--- src/rtl/lsu_load_rsp.sv ---
// Load response path: alignment/funct3 check, lane select, extend, register.
// Optional I/O wait timeout enabled by defining LSU_IO_TIMEOUT_EN.
module lsu_load_rsp #(
  parameter int unsigned TIMEOUT_CYCLES = 16
) (
  input  logic        i_clk,
  input  logic        i_rst_n,
  input  logic        i_ld_req,
  input  logic [31:0] i_lsu_addr,
  input  logic [2:0]  i_funct3,
  input  logic        i_dmem_valid,
  input  logic        i_io_valid,
  input  logic [31:0] i_dmem_rdata,
  input  logic [31:0] i_io_rdata,
  input  logic        i_io_rvalid,
  output logic        o_io_rreq,
  output logic        o_ld_valid,
  output logic [31:0] o_ld_data,
  output logic        o_ld_err,
  output logic        o_busy
);

  localparam logic [1:0] IDLE      = 2'd0;
  localparam logic [1:0] WAIT_DMEM = 2'd1;
  localparam logic [1:0] WAIT_IO   = 2'd2;

  if (TIMEOUT_CYCLES < 1 || TIMEOUT_CYCLES > 255) begin : g_bad_timeout
    $error("TIMEOUT_CYCLES must be 1..255");
  end

  logic [1:0]  state;
  logic [1:0]  a_q;
  logic [2:0]  f3_q;
  logic        bad;
  logic [31:0] src;
  logic [31:0] fmt_data;

`ifdef LSU_IO_TIMEOUT_EN
  logic [7:0] cnt;
  logic       to_hit;
  assign to_hit = (cnt == 8'(TIMEOUT_CYCLES - 1));
`endif

  function automatic logic [31:0] fmt(
    input logic [31:0] d,
    input logic [1:0]  a,
    input logic [2:0]  f
  );
    logic [7:0]  b;
    logic [15:0] h;
    logic [31:0] r;
    b = d[8*a +: 8];
    h = a[1] ? d[31:16] : d[15:0];
    unique case (1'b1)
      (f == 3'b000): r = {{24{b[7]}}, b};
      (f == 3'b100): r = {24'd0, b};
      (f == 3'b001): r = {{16{h[15]}}, h};
      (f == 3'b101): r = {16'd0, h};
      default:       r = d;
    endcase
    return r;
  endfunction

  // Request validation: illegal funct3, misalignment, or unmapped address.
  always_comb begin
    bad = 1'b0;
    unique case (i_funct3)
      3'b000, 3'b100: bad = 1'b0;
      3'b001, 3'b101: bad = i_lsu_addr[0];
      3'b010:         bad = |i_lsu_addr[1:0];
      default:        bad = 1'b1;
    endcase
    if (!(i_dmem_valid || i_io_valid))
      bad = 1'b1;
  end

  assign src      = (state == WAIT_IO) ? i_io_rdata : i_dmem_rdata;
  assign fmt_data = fmt(src, a_q, f3_q);
  assign o_busy    = (state != IDLE);
  assign o_io_rreq = (state == WAIT_IO);

  // Load FSM and registered response.
  always_ff @(posedge i_clk or negedge i_rst_n) begin
    if (!i_rst_n) begin
      state      <= IDLE;
      a_q        <= '0;
      f3_q       <= '0;
      o_ld_valid <= 1'b0;
      o_ld_data  <= '0;
      o_ld_err   <= 1'b0;
`ifdef LSU_IO_TIMEOUT_EN
      cnt        <= '0;
`endif
    end else begin
      o_ld_valid <= 1'b0;
      case (state)
        IDLE: begin
          if (i_ld_req) begin
            a_q  <= i_lsu_addr[1:0];
            f3_q <= i_funct3;
            if (bad) begin
              o_ld_valid <= 1'b1;
              o_ld_err   <= 1'b1;
              o_ld_data  <= '0;
            end else if (i_dmem_valid) begin
              state <= WAIT_DMEM;
            end else begin
              state <= WAIT_IO;
`ifdef LSU_IO_TIMEOUT_EN
              cnt   <= '0;
`endif
            end
          end
        end
        WAIT_DMEM: begin
          o_ld_valid <= 1'b1;
          o_ld_err   <= 1'b0;
          o_ld_data  <= fmt_data;
          state      <= IDLE;
        end
        WAIT_IO: begin
          if (i_io_rvalid) begin
            o_ld_valid <= 1'b1;
            o_ld_err   <= 1'b0;
            o_ld_data  <= fmt_data;
            state      <= IDLE;
          end
`ifdef LSU_IO_TIMEOUT_EN
          else if (to_hit) begin
            o_ld_valid <= 1'b1;
            o_ld_err   <= 1'b1;
            o_ld_data  <= '0;
            state      <= IDLE;
          end else begin
            cnt <= cnt + 8'd1;
          end
`endif
        end
        default: state <= IDLE;
      endcase
    end
  end

endmodule

--- config.mk ---
export PLATFORM = asap7
export DESIGN_NAME = lsu_load_rsp
export DESIGN_NICKNAME = d
export VERILOG_FILES = /design/src/rtl/lsu_load_rsp.sv
export SDC_FILE = /design/constraint.sdc
export NUM_CORES = 1
export LEC_CHECK = 0
export ABC_AREA = 1
export BUFFER_PORTS_ARGS = -buffer_cell BUFx3_ASAP7_75t_R
export CAP_MARGIN = 20
export CELL_PAD_IN_SITES_DETAIL_PLACEMENT = 0
export CELL_PAD_IN_SITES_GLOBAL_PLACEMENT = 1
export CORE_UTILIZATION = 40
export CORNER = BC
export CTS_CLUSTER_DIAMETER = 30
export DETAILED_ROUTE_END_ITERATION = 8
export GPL_ROUTABILITY_DRIVEN = 0
export PLACE_DENSITY = 0.88
export SETUP_SLACK_MARGIN = 2.0
export SLEW_MARGIN = 20
export SYNTH_ARGS = -nofsm -noshare
export SYNTH_HDL_FRONTEND = slang
export SYNTH_SLANG_ARGS = --single-unit
--- constraint.sdc ---
# times in ps, capacitances in fF
create_clock -name i_clk -period 265 [get_ports i_clk]
set_input_delay 13.25 -clock i_clk [delete_from_list [all_inputs] [get_ports i_clk]]
set_output_delay 13.25 -clock i_clk [all_outputs]
set_load 0.5 [all_outputs]
==> results of run 1 <==
==> metrics by stage <==
step                      cells  worst slack, ps  instance area (um2)   util  total power, mW
after floorplan             432             59.2                 53.3      -             1.69
after global placement      612             28.7                 63.2  0.506             1.84
after detailed placement    612             22.5                 63.2  0.506             1.86
after CTS                   642             19.6                 65.8  0.527             2.06
after global routing        642             13.3                 65.8  0.527             2.14
final                       642             22.8                 65.8  0.527             2.05
==> sequential cells by signal (all words and copies together) (netlist names) <==
| name | cells |
|---|---|
| o_ld_valid | 1 |
| o_ld_err | 1 |
| a_q | 2 |
| o_ld_data | 32 |
| f3_q | 3 |
| state | 2 |
==> cells in the mapped netlist (all sizes together) (3+ instances only) <==
master / n / area, um2
NAND3: 4 / 0.773
OAI21: 79 / 9.21
AO21: 26 / 2.27
BUF: 25 / 3.43
AOI21: 28 / 3.27
OA21: 5 / 0.510
INV: 46 / 2.20
AO22: 3 / 0.394
NOR3: 17 / 2.86
NOR2: 13 / 1.31
OA211: 4 / 0.467
AND2: 11 / 0.962
DFFASRHQN: 41 / 15.5
NAND2: 62 / 5.54
AND3: 20 / 1.75
==> final cells by class <==
type                    instances  area share
well taps                      82      0.0363
tie cells                      41      0.0272
flip-flops and latches         41       0.236
multi-input cells             279       0.460
clock buffers                   8      0.0159
inverters                      46      0.0334
repair buffers                145       0.190
==> cell families (layout without fill, tap and decap cells) <==
kind of cell    after synthesis  after routing  share of synthesized area
other cells                   1             41                   0.000849
xor+xnor                      1              1                    0.00311
compound gates              149            149                      0.325
simple gates                129            129                      0.260
flops                        41             41                      0.302
buf+inv                      71            199                      0.109
==> layout by cell type, fill, tap and decap left out <==
cell type    netlist  final
AO21x1            26     26
AND2x2            11     11
OAI21x1           79     79
NAND3x2            1      1
NOR2x1            10     10
AOI21x1           28     28
BUFx2              9     23
BUFx3              5    120
AOI22x1            1      1
BUFx12             1      2
AND3x1            20     20
NAND2x2            2      2
INVx5              1      1
NOR3x1            16     16
TIEHIx1            1     41
NOR3x2             1      1
OA211x2            4      4
DFFASRHQNx1       41     41
INVx6              1      1
AO22x1             3      3
OAI22x1            1      1
AOI221x1           1      1
AO32x1             1      1
NOR2x2             3      3
BUFx6f             5      3
NAND3x1            3      3
BUFx4              0      5
NAND2x1           60     60
OR4x1              1      1
XOR2x2             1      1
AND4x2             1      1
INVx2              4      4
OA21x2             5      5
INVx1             40     40
==> per-layer routing <==
layer | GRT usage | vias to the layer above | part of all wire
M1 | - | 1601 | -
M2 | 0.177 | 2193 | 0.35
M3 | 0.173 | 268 | 0.49
M4 | 0.0210 | 75 | 0.088
M5 | 0.0376 | 2 | 0.071
M6 | 0 | 0 | 0
M7 | 0 | - | 0
==> worst min-delay path by stage <==
stage                          end  slack, ps  cells past startpoint
after floorplan             a_q[0]         -4                      0
after global placement    state[0]         26                      2
after detailed placement  state[0]         26                      2
after CTS                 state[1]          1                      4
after global routing      state[1]          2                      4
final                     state[1]          2                      4
==> timing repair <==
action,4_1_cts,5_1_grt
hold buffers,22,0
resized for setup,0,0
hold endpoints to repair,48,0
setup endpoints to repair,0,0
==> power by group <==
part           internal [mW]  switching, mW
sequential             0.326         0.0604
clock                  0.101         0.0768
combinational          0.570          0.921
==> worst min-delay path, stage by stage <==
cell     delay [ps]
BUFx3            10
INVx1             8
AOI22x1           9
AO32x1           18
==> impl_metrics.toml, run 1 <==
[clocking]
htreeDepth = 2
numCtsBuffers = 5
cts_buffer_depth = 2
cts_root_buffer = "BUFx4"
clock_sinks = 41
clk_latency_ps = 42
cts_setup_buffers = 0
cts_tree = "built"
path_clk_slew_ps = 18

[floorplan]
die_height_um = 13.3
die_x_um = 13.3
row_count = 41
dieArea_um2 = 178
core_area_um2 = 125
initial_core_util = 0.412
io_pins = 141

[grt]
grt_pass1_wl_um = 1920
track_usage = 0.0836
first_global_vias = 4019
grt_max_degree = 42
grt.overflow.total = 0

[sta]
max-slew-margin-rel = 0.566
min_period_ps = 242
worst_slew_pin_slew_ps = 139
rsz0062_at_grt = "false"
finalSetupTns_ps = 0
fmax_mhz = 4130
skew_ps = 2.64
setup_viol = 0
hold_violations = 0
finalCritPeriodShare = 0.914
hold_slack_ps = 1.81
timing.final.max_slew_violations = 0

[pwr]
power.leakage_nw = 35.0
vdd_drop_max_mv = 12.1
power_density_mw_per_mm2 = 31200

[worst_setup_path]
cp_data_required_time_ps = 294
critPathMaxFanout = 19
worstSetupEndpoint = "o_ld_data[18]"
r2r_cells = 7
max_stage_delay_ps = 66
cp.depth = 7
criticalPathCategory = "reg2reg"
startpoint_type = "flop"
crit_chain = "INVx5 > NAND3x1 > NAND2x1 > NOR2x1 > NOR3x2 > NOR3x1 > OAI21x1"
endpoint_kind = "flop"
startpoint = "state[1]"
reg2reg_slack_ps = 23
r2r-start = "state[1]"
critPathTopFamily = "simple AND/OR/NAND/NOR gates"
critical-path-slowest-cell = "DFFASRHQNx1"
path_buf_inv = 1
r2r-end = "o_ld_data[18]"
crit_arrival_ps = 271

[final_layout]
fin_nets = 664
regArea_um2 = 15.5
multiInputGateArea_um2 = 30.3
fillers = 671
synthToLayoutAreaGrowth_pct = 27.8
layout-drive-gt1-share = 0.336
n_antenna_cell = 0

[drt]
dr_wl_m3_um = 591
post-route-drc-count = 0
wl_m2_um = 419
antenna_left = 0
routed_wl_um = 1200
firstDrtPassIters = 4
dr_wl_m4_um = 106
vias = 4139
viasPerCell = 6.45
drtIter0Drc = 64
wl_per_cell_um = 1.88

[placed_design]
dp_hpwl_um = 976
io_buffers = 110

[synthesis]
syn_area_per_cell_um2 = 0.131
ys_seq_area_frac = 0.302
synthFlopType = "DFFASRHQNx1"
ys_ff_latch = 41
ys_warn_count = 1
synthesis.instances = 392
synth_cell_types = 35
synth_area_um2 = 51.5
async_reset_ff_frac = 1.00

[run]
max_cap_violations = 0

[worst_hold_path]
min_path_type = "in2reg"
hold_start = "i_io_valid"

[run_status]
status = "completed"
Note: power is estimated with default switching activity, not from simulation.
==> run 2: changes to the inputs <==
--- a/config.mk
+++ b/config.mk
@@ -15,6 +15,7 @@
 export CTS_CLUSTER_DIAMETER = 30
 export DETAILED_ROUTE_END_ITERATION = 8
 export GPL_ROUTABILITY_DRIVEN = 0
+export MAX_ROUTING_LAYER = M5
 export PLACE_DENSITY = 0.88
 export SETUP_SLACK_MARGIN = 2.0
 export SLEW_MARGIN = 20
==> run 2 against run 1 <==
Effect of this change:
- cell area fell by 0.24%
- hold slack got worse by 0.50 ps
- critical endpoint unchanged
- clock skew is 0.054 ps lower
- core utilization is 0.13 points lower
- maximum frequency fell by 1.3%
- die area unchanged
- non-clock buffer count is the same
- register-to-register slack got worse by 3 ps
==> impl_metrics.toml, run 2 (synthesis results as in run 1) <==
[drt]
vias = 4055
antenna_left = 0
viasPerCell = 6.32
post-route-drc-count = 0
wl_per_cell_um = 1.88
drtIter0Drc = 74
firstDrtPassIters = 4
routed_wl_um = 1210

[final_layout]
layout_common_cells = "BUFx3, OAI21x1, NAND2x1, DFFASRHQNx1, TIEHIx1"
largest_reg_flops = 32
n_antenna_cell = 0
fillers = 698
largest-register = "o_ld_data"
reg_top3 = "o_ld_data x32, f3_q x3"
synthToLayoutAreaGrowth_pct = 27.4
fin_nets = 664
final_common_cell = "BUFx3"
layout-drive-gt1-share = 0.336

[floorplan]
row_count = 41
die_x_um = 13.3
die_height_um = 13.3
initial_core_util = 0.412
io_pins = 141
core_area_um2 = 125
dieArea_um2 = 178

[worst_setup_path]
reg2reg_slack_ps = 19
endpoint_kind = "flop"
crit_arrival_ps = 276
critical-path-slowest-cell = "DFFASRHQNx1"
criticalPathCategory = "reg2reg"
startpoint_type = "flop"
crit_chain = "INVx5 > NAND3x1 > NAND2x1 > NOR2x1 > NOR3x2 > NOR3x1 > OAI21x1"
cp_data_required_time_ps = 295
max_stage_delay_ps = 66
critPathMaxFanout = 19

[sta]
rsz0062_at_grt = "false"
fmax_mhz = 4070
hold_violations = 0
setup_viol = 0
min_period_ps = 246
worst_slew_pin_slew_ps = 140
finalSetupTns_ps = 0
skew_ps = 2.58
finalCritPeriodShare = 0.927
max-slew-margin-rel = 0.563
timing.final.max_slew_violations = 0

[clocking]
htreeDepth = 2
cts_tree = "built"
numCtsBuffers = 5
cts_buffer_depth = 2
clk_latency_ps = 43
clock_sinks = 41
cts_setup_buffers = 0
cts_root_buffer = "BUFx4"
path_clk_slew_ps = 19

[placed_design]
dp_hpwl_um = 967
io_buffers = 110

[grt]
track_usage = 0.111
grt_pass1_wl_um = 1950
first_global_vias = 4118
grt_max_degree = 42
grt.overflow.total = 0

[pwr]
power.leakage_nw = 34.8
vdd_drop_max_mv = 11.5
power_density_mw_per_mm2 = 30900
p_total_mw = 2.03

[run]
max_cap_violations = 0

[worst_hold_path]
min_path_type = "in2reg"

[run_status]
status = "completed"
-- run 2: per-layer routing --
metal,routed length [um],track usage
M5,83,0.0355
M6,0,-
M3,582,0.173
M7,0,-
M4,102,0.0179
M2,441,0.188
-- run 2: final cells by class --
type	instances	area, um2	share of cell area
multi-input cells	279	30.3	0.462
flip-flops and latches	41	15.5	0.237
repair buffers	145	12.5	0.191
well taps	82	2.39	0.0364
inverters	46	2.20	0.0335
tie cells	41	1.79	0.0273
clock buffers	6	0.744	0.0113
clock inverters	2	0.146	0.00222
-- run 2: power breakdown --
group	switching, mW	internal, mW
registers	0.0607	0.325
logic	0.918	0.569
clock network	0.0825	0.0747
-- run 2: final timing paths --
| check | start | end | depth (start not counted) |
|---|---|---|---|
| max in group asynchronous | i_rst_n | o_ld_data[11] | 3 |
| setup reg to reg | state[1] | o_ld_data[18] | 7 |
| setup / recovery | state[1] | o_ld_data[18] | 7 |
| hold / removal | i_io_valid | state[1] | 4 |
| min in group asynchronous | i_rst_n | o_ld_data[17] | 3 |
| hold reg to reg | o_ld_data[12] | o_ld_data[12] | 1 |
-- run 2: per-stage QoR --
| stage | cell area (um2) | worst slack (ps) | hold WS (ps) | util | cells |
|---|---|---|---|---|---|
| 2_1_floorplan | 53.3 | 59.2 | -3.65 | - | 432 |
| 3_3_place_gp | 63.2 | 27.2 | 26.3 | 0.506 | 612 |
| 3_5_place_dp | 63.2 | 22.9 | 26.0 | 0.506 | 612 |
| 4_1_cts | 65.7 | 20.3 | 1.26 | 0.526 | 642 |
| 5_1_grt | 65.7 | 8.88 | 1.30 | 0.526 | 642 |
| 6_report | 65.7 | 19.5 | 1.31 | 0.526 | 642 |
-- run 2: what timing repair did --
action | in CTS | in global routing
hold buffers | 22 | 0
gates resized for setup | 0 | 0
endpoints found under the hold margin | 48 | 0
-- run 2: worst max-delay path: cells and delay by family, from the launching register on --
family          cells  cell delay, ps
compound gates      1              12
buf+inv             1              28
simple gates        5             118
flops               1              66
